[src/rtl/pwm_multi.sv]
// pwm_multi -- multi-channel PWM peripheral on the simple CPU slave bus.
//
// One shared period counter drives CHANNELS compare outputs, each with its
// own polarity. PERIOD and COMP are double-buffered: the CPU writes a shadow
// copy and the active copy picks it up at period wrap (or continuously while
// the block is disabled), so a running waveform never sees a torn period.
//
// Register map (word address bAddr):
//   0      CTRL    [0]=EN, [1]=IRQ enable (PWM_IRQ_EN only), [8+CHANNELS-1:8]=POL
//   1      PERIOD  [WIDTH-1:0] shadow
//   2      STATUS  RO [WIDTH-1:0]=cnt, [31]=wrap flag (PWM_IRQ_EN only, W1C)
//   4+i    COMP[i] [WIDTH-1:0] shadow
//   other  reads 0, writes ignored
//
// Ports:
//   clk        system clock, rising edge
//   rst        asynchronous active-low reset
//   bSel       peripheral select
//   bWrite     write strobe, qualified by bSel
//   bAddr      word address
//   bWData     write data
//   bRData     combinational read data (0 when not selected)
//   pwmOutput  registered PWM outputs
//   irq        period-wrap interrupt (present only when PWM_IRQ_EN is defined)
//
// Optional feature macro: PWM_IRQ_EN (wrap flag, IRQ enable and irq port).
module pwm_multi #(
   parameter int CHANNELS = 4,
   parameter int WIDTH    = 8,
   parameter int ADDR_W   = 4
) (
   input  logic                clk,
   input  logic                rst,
   input  logic                bSel,
   input  logic                bWrite,
   input  logic [ADDR_W-1:0]   bAddr,
   input  logic [31:0]         bWData,
   output logic [31:0]         bRData,
   output logic [CHANNELS-1:0] pwmOutput
`ifdef PWM_IRQ_EN
   ,
   output logic                irq
`endif
);

   localparam logic [ADDR_W-1:0] ADDR_CTRL   = ADDR_W'(0);
   localparam logic [ADDR_W-1:0] ADDR_PERIOD = ADDR_W'(1);
   localparam logic [ADDR_W-1:0] ADDR_STATUS = ADDR_W'(2);

   logic                              en;
   logic [CHANNELS-1:0]               pol;
   logic [WIDTH-1:0]                  perShadow, perAct, cnt;
   logic [CHANNELS-1:0][WIDTH-1:0]    compShadow, compAct;
   logic                              wr, wrap, loadAct;
   logic [CHANNELS-1:0]               wrComp;

   assign wr      = bSel & bWrite;
   assign wrap    = en & (cnt == perAct);
   // Actives track shadows continuously while disabled so that enabling
   // starts straight away with the programmed values.
   assign loadAct = wrap | ~en;

   for (genvar g = 0; g < CHANNELS; g++) begin : gComp
      assign wrComp[g] = wr & (bAddr == ADDR_W'(4 + g));
   end

   // Bits of the write bus that no register stores.
   logic unusedWData;
   assign unusedWData = ^bWData;

   // Programming registers (CTRL and shadow copies)
   always_ff @(posedge clk or negedge rst) begin
      if (!rst) begin
         en         <= 1'b0;
         pol        <= '0;
         perShadow  <= '1;
         compShadow <= '0;
      end else begin
         if (wr && bAddr == ADDR_CTRL) begin
            en  <= bWData[0];
            pol <= bWData[8 +: CHANNELS];
         end
         if (wr && bAddr == ADDR_PERIOD) perShadow <= bWData[WIDTH-1:0];
         for (int i = 0; i < CHANNELS; i++)
            if (wrComp[i]) compShadow[i] <= bWData[WIDTH-1:0];
      end
   end

   // Counter, active copies and outputs. A shadow written on the wrap edge
   // is not seen here until the following wrap, since the load samples the
   // pre-edge shadow.
   always_ff @(posedge clk or negedge rst) begin
      if (!rst) begin
         perAct    <= '1;
         compAct   <= '0;
         cnt       <= '0;
         pwmOutput <= '0;
      end else begin
         if (loadAct) begin
            perAct  <= perShadow;
            compAct <= compShadow;
         end
         cnt <= loadAct ? '0 : cnt + 1'b1;
         for (int i = 0; i < CHANNELS; i++)
            pwmOutput[i] <= (en & (cnt < compAct[i])) ^ pol[i];
      end
   end

`ifdef PWM_IRQ_EN
   logic irqEn, flag;

   // Wrap sets the flag; writing STATUS with bit31 clears it; set wins.
   always_ff @(posedge clk or negedge rst) begin
      if (!rst) begin
         irqEn <= 1'b0;
         flag  <= 1'b0;
      end else begin
         if (wr && bAddr == ADDR_CTRL) irqEn <= bWData[1];
         if (wrap)                                           flag <= 1'b1;
         else if (wr && bAddr == ADDR_STATUS && bWData[31])  flag <= 1'b0;
      end
   end

   assign irq = flag & irqEn;
`endif

   // Combinational read mux; PERIOD/COMP return shadows.
   always_comb begin
      bRData = '0;
      if (bSel) begin
         if (bAddr == ADDR_CTRL) begin
            bRData[0]             = en;
            bRData[8 +: CHANNELS] = pol;
`ifdef PWM_IRQ_EN
            bRData[1]             = irqEn;
`endif
         end
         if (bAddr == ADDR_PERIOD) bRData[WIDTH-1:0] = perShadow;
         if (bAddr == ADDR_STATUS) begin
            bRData[WIDTH-1:0] = cnt;
`ifdef PWM_IRQ_EN
            bRData[31]        = flag;
`endif
         end
         for (int i = 0; i < CHANNELS; i++)
            if (bAddr == ADDR_W'(4 + i)) bRData[WIDTH-1:0] = compShadow[i];
      end
   end

endmodule

[config.mk]
export PLATFORM = asap7
export DESIGN_NAME = pwm_multi
export DESIGN_NICKNAME = d
export VERILOG_FILES = /design/src/rtl/pwm_multi.sv
export SDC_FILE = /design/constraint.sdc
export NUM_CORES = 1
export LEC_CHECK = 0
export BUFFER_PORTS_ARGS = -buffer_cell BUFx2_ASAP7_75t_R
export CORE_MARGIN = 2
export CORE_UTILIZATION = 27
export CORNER = BC
export DETAILED_ROUTE_END_ITERATION = 7
export GPL_TIMING_DRIVEN = 0
export PLACE_DENSITY = 0.55
export SETUP_SLACK_MARGIN = 15.0
export SLEW_MARGIN = 20
export SYNTH_ARGS = -nofsm -noshare
export SYNTH_HDL_FRONTEND = slang
export SYNTH_SLANG_ARGS = --single-unit
[constraint.sdc]
# times in ps, capacitances in fF
create_clock -name clk -period 251 [get_ports clk]
set_input_delay 37.65 -clock clk [delete_from_list [all_inputs] [get_ports clk]]
set_output_delay 37.65 -clock clk [all_outputs]
set_load 2 [all_outputs]
* Word-level counts from Yosys, hierarchy flattened
Cells that the tools add are included.
** Storage, ports and cells
- Register bits after elaboration :: 97
- Latch bits :: 0
- Bits in writable memories :: 0
- ROM bits :: 0
- Bits of input ports :: 40
- Logic and storage cells :: 55
- Memories :: 0
** Operators by class
- Add/subtract/negate cells :: 1
- $mul :: 0
- Div/mod/pow operators :: 0
- Order comparisons :: 4
- Equality and inequality tests :: 7
- Shift operators :: 0
- Multiplexer cells :: 10
- Bitwise logic cells :: 16
- Reductions and logical operators :: 3
** Operator list (count)
- $mux 8 :: 7
- $lt 8x8->1 :: 4
- $eq 4x3->1 const B :: 4
- $mux 12 :: 1
- $and 1x1->1 :: 10
- $add 8x1->8 const B :: 1
- $eq 8x8->1 :: 1
- $eq 4x1->1 const B :: 1
- $eq 4x2->1 const B :: 1
- $logic_not 4->1 :: 1
- $mux 4 :: 1
- $xor 1x1->1 :: 4
- $logic_and 1x1->1 :: 2
- $mux 1 :: 1
- $not 1->1 :: 1
- $or 1x1->1 :: 1

* Depth between registers and ports, before layout
- Depth after elaboration :: 9
- Depth in mapped cells :: 8
- Gate-level depth less buffers :: 5

* Worst setup path before layout
Ideal clock, no wire load.
- Path type :: input-to-output
- Start point :: in bAddr[3]
- End point :: out bRData[0]
- Arrival time :: 152.6 ps
- Data required time :: 213.4 ps
- Slack :: 60.8 ps
- Stages :: 6
- Path buffers :: 2
- Cell sequence :: BUFx6f > OR4x1 > BUFx6f > OA211x2 > OA21x2 > OA21x2
** Between the ends
- Cells in the longest elaborated chain, start to end :: 9
** Ends and longest elaborated chain
- start, declared :: line 36 : input logic [ADDR_W-1:0] bAddr,
- $logic_not 4->1 :: line 131 : if (bAddr == ADDR_CTRL) begin
- $mux 1 :: line 131
- $mux 8 :: line 138 : if (bAddr == ADDR_PERIOD) bRData[WIDTH-1:0] = perShadow;
- $mux 8 :: line 139 : if (bAddr == ADDR_STATUS) begin
- $mux 8 (3 in series) :: line 146 : if (bAddr == ADDR_W'(4 + i)) bRData[WIDTH-1:0] = compShadow[i];
- $mux 8 * :: line 146
- $mux 12 * :: line 130 : if (bSel) begin
- end, declared :: line 38 : output logic [31:0] bRData,
Mark *: on every way between the ends. The rest lies on a longest branch, timed or not.

* Worst setup path in the final report
- Start point :: reg en
- End point :: out bRData[0]
** Between the ends
- Cells in the longest elaborated chain, start to end :: 8
** Ends and longest elaborated chain
- start, declared :: line 50 : logic en;
- start signal, assigned :: line 80 : en <= bWData[0];
- $mux 1 :: line 131
- $mux 8 :: line 138
- $mux 8 :: line 139
- $mux 8 (4 in series) :: line 146
- $mux 12 :: line 130
No other way between the ends.

==> qor.txt <==
P&R area growth vs syn: 16.9%
crit-path leading delay family: compound AO/OA/AOI/OAI gates
clk root buf: BUFx4
IO buf count: 33
worst skew pair latency: 50 ps
DR vias: 5672
vias in the first global route: 4984
Avg Vias per Cell: 6.50
RD Place Congestion: 0.582
total power: 0.00212 W
Die Area: 471 um^2
post-route setup slack: 11.3 ps
Max VDD drop: 4.21 mV
fraction of layout cells with a size suffix above 1: 38.6%
worst path cell trace: BUFx6f, INVx2, OA211x2, OA21x2, OA21x2, OA21x2, BUFx6f
die height: 21.7 um
DP Worst Slack: 24.4 ps
WP data arrival: 202 ps
Levels on crit path: 7
RSZ-0062 raised after global routing: yes
fraction of the cycle the final worst path needs: 95.5%
# DRC: 0
Final Hold Fails: 0
worst setup path class: flip-flop to output pin
Avg WL per Cell: 2.26 um
Pleak: 56.9 nW
most used cell along the critical path: OA21x2
Slew @ Worst Pin: 80.8 ps
Mapped Cells: 568
core footprint: 304 um^2
CP Launch Type: flip-flop
Worst Skew: 4.13 ps
Post-Route WL: 1.97 mm
DRT iter0 DRCs: 140
drt pass-1 iters: 3
post-DP HPWL: 1.53 mm
register area share after synthesis: 43.5%
min-delay worst type: primary input to async pin
H-tree levels: 3
Syn Area/Cell: 0.149 um^2
Die X: 21.7 um
count of final setup violators: 0
global route overflow: 0
Clock Path Buffers: 2
Pwr Density: 21400 nW/um^2
first-pass GRT wire length: 2.97 mm
clk slew on worst S/H paths: 23 ps
status: complete, no violations
most frequent cells in the layout: DFFASRHQNx1 (97), TIEHIx1 (97), NAND2x1 (87)
Rel. slew slack: 74.7%
Critical Path RT: 213 ps
min Tclk post-route: 240 ps
Critical Path Fanout Max: 2
Fmax: 4.17 GHz
io pins: 76
ANT nets after route: 0
register bit total from synthesis: 97
Rows: 64
# clock sinks: 97
CTS tree: done
Num CTS Buffers: 9
Crit. End Element: output pin
CP max-delay cell: DFFASRHQNx1
Starting Density: 27.8%
Final Max Slew Viols: 0
Largest stage delay, worst path: 47 ps
CP Buf/Inv Count: 3
asr flop ratio synth: 100%
Total GRT Usage: 5.01%
Post-Route Setup TNS: 0 ps
hold slack: 2.72 ps
fin nets: 779
top_reg_cell synth: DFFASRHQNx1
synth unique cells: 38
Mapped Area: 84.6 um^2
pin count of the biggest net entering global routing: 42
reg2reg path depth: 7
Max-cap violations: 0
yosys warns: 1
Diodes inserted: 0
==> synth_stat cells, types with 2 or more instances <==
cell type | n | area share, %
BUFx6f | 13 | 2.2
AOI21x1 | 19 | 2.6
INVx1 | 39 | 2.0
DFFASRHQNx1 | 97 | 43
BUFx4f | 3 | 0.41
XOR2x2 | 5 | 0.95
OAI21x1 | 6 | 0.83
NAND2x1 | 87 | 9.0
OR2x2 | 13 | 1.3
INVx2 | 2 | 0.14
XNOR2x2 | 12 | 2.3
BUFx3 | 12 | 1.2
AND2x2 | 30 | 3.1
NOR2x1 | 5 | 0.52
AO22x1 | 7 | 1.1
OA211x2 | 16 | 2.2
AOI211x1 | 5 | 1.0
AND3x1 | 10 | 1.0
OR3x1 | 13 | 1.3
AOI22x1 | 6 | 1.0
BUFx2 | 25 | 2.2
AOI221x1 | 2 | 0.48
OA21x2 | 79 | 9.5
OR4x1 | 7 | 0.84
AND4x1 | 6 | 0.72
AO21x1 | 8 | 0.83
AO32x1 | 3 | 0.41
OAI22x1 | 21 | 3.6
BUFx12f | 6 | 1.9
AO211x2 | 3 | 0.83
==> report_power, final <==
group,switching [W],leakage (nW),internal (W)
Combinational,0.000385,43.8,0.000454
Sequential,0.000171,12.1,0.000791
Clock,0.000214,1.10,0.000107
==> registers in the layout, summed over array words and instances, names as in the netlist <==
| signal | count |
|---|---|
| compAct | 32 |
| compShadow | 32 |
| cnt | 8 |
| perAct | 8 |
| perShadow | 8 |
| pol | 4 |
| pwmOutput | 4 |
| en | 1 |
==> cells by family (layout without fill, tap and decap cells) <==
logic type,after synthesis,in the layout,synth area share [%]
buf+inv,102,163,10.3
xor+xnor,17,17,3.22
simple gates,174,174,18.3
flops,97,97,43.5
other cells,2,117,0.103
compound gates,176,176,24.6
==> layout make-up <==
class / instances / area [um^2]
clock buffers: 10 / 0.991
multi-input cells: 367 / 39.1
flip-flops and latches: 97 / 36.8
inverters: 43 / 2.01
fillers: 1448 / 205
repair buffers: 45 / 3.91
well taps: 128 / 3.73
tie cells: 117 / 5.12
clock inverters: 6 / 0.510
plain buffers: 59 / 6.79
==> routing by layer <==
layer	vias to the layer above	wire, um	GRT usage (%)
M1	2126	-	-
M2	3312	887	12.3
M3	198	939	9.62
M4	36	111	1.54
M5	0	28	0.854
M6	0	0	0
M7	-	0	0
==> timing repair <==
action                                  in CTS  in global routing
pin swaps                                    1                  0
endpoints found under the hold margin       28                  5
setup buffers                                2                  1
gates resized for setup                      6                  2
hold buffers                                 5                  2
endpoints found under the setup margin       1                  2
cloned                                       0                  0
==> through the flow <==
stage	area (um^2)	utilization (%)	instances
after floorplan	89.6	-	683
after global placement	95.8	31.5	844
after detailed placement	96.4	31.7	846
after CTS	98.6	32.4	869
after global routing	98.9	32.5	872
final	98.9	32.5	872
==> final timing paths <==
path                       slack (ps)            from            end
setup / recovery                   11              en      bRData[0]
hold / removal                      3             rst  compShadow[0]
setup reg to reg                   47          cnt[6]     compAct[4]
hold reg to reg                    45  compShadow[16]    compAct[16]
max in group asynchronous         175             rst      perAct[5]
min in group clk                    3       bWData[4]   perShadow[4]
==> worst register-to-register path, stage delays in order, from the launching register on <==
cell and delay [ps]:
DFFASRHQNx1 52, BUFx3 18, XNOR2x2 24, AND4x1 16, AO21x2 24, BUFx3 25
NAND2x1 15, OA21x2 18
No activity file was read; power rests on OpenSTA's default activity.
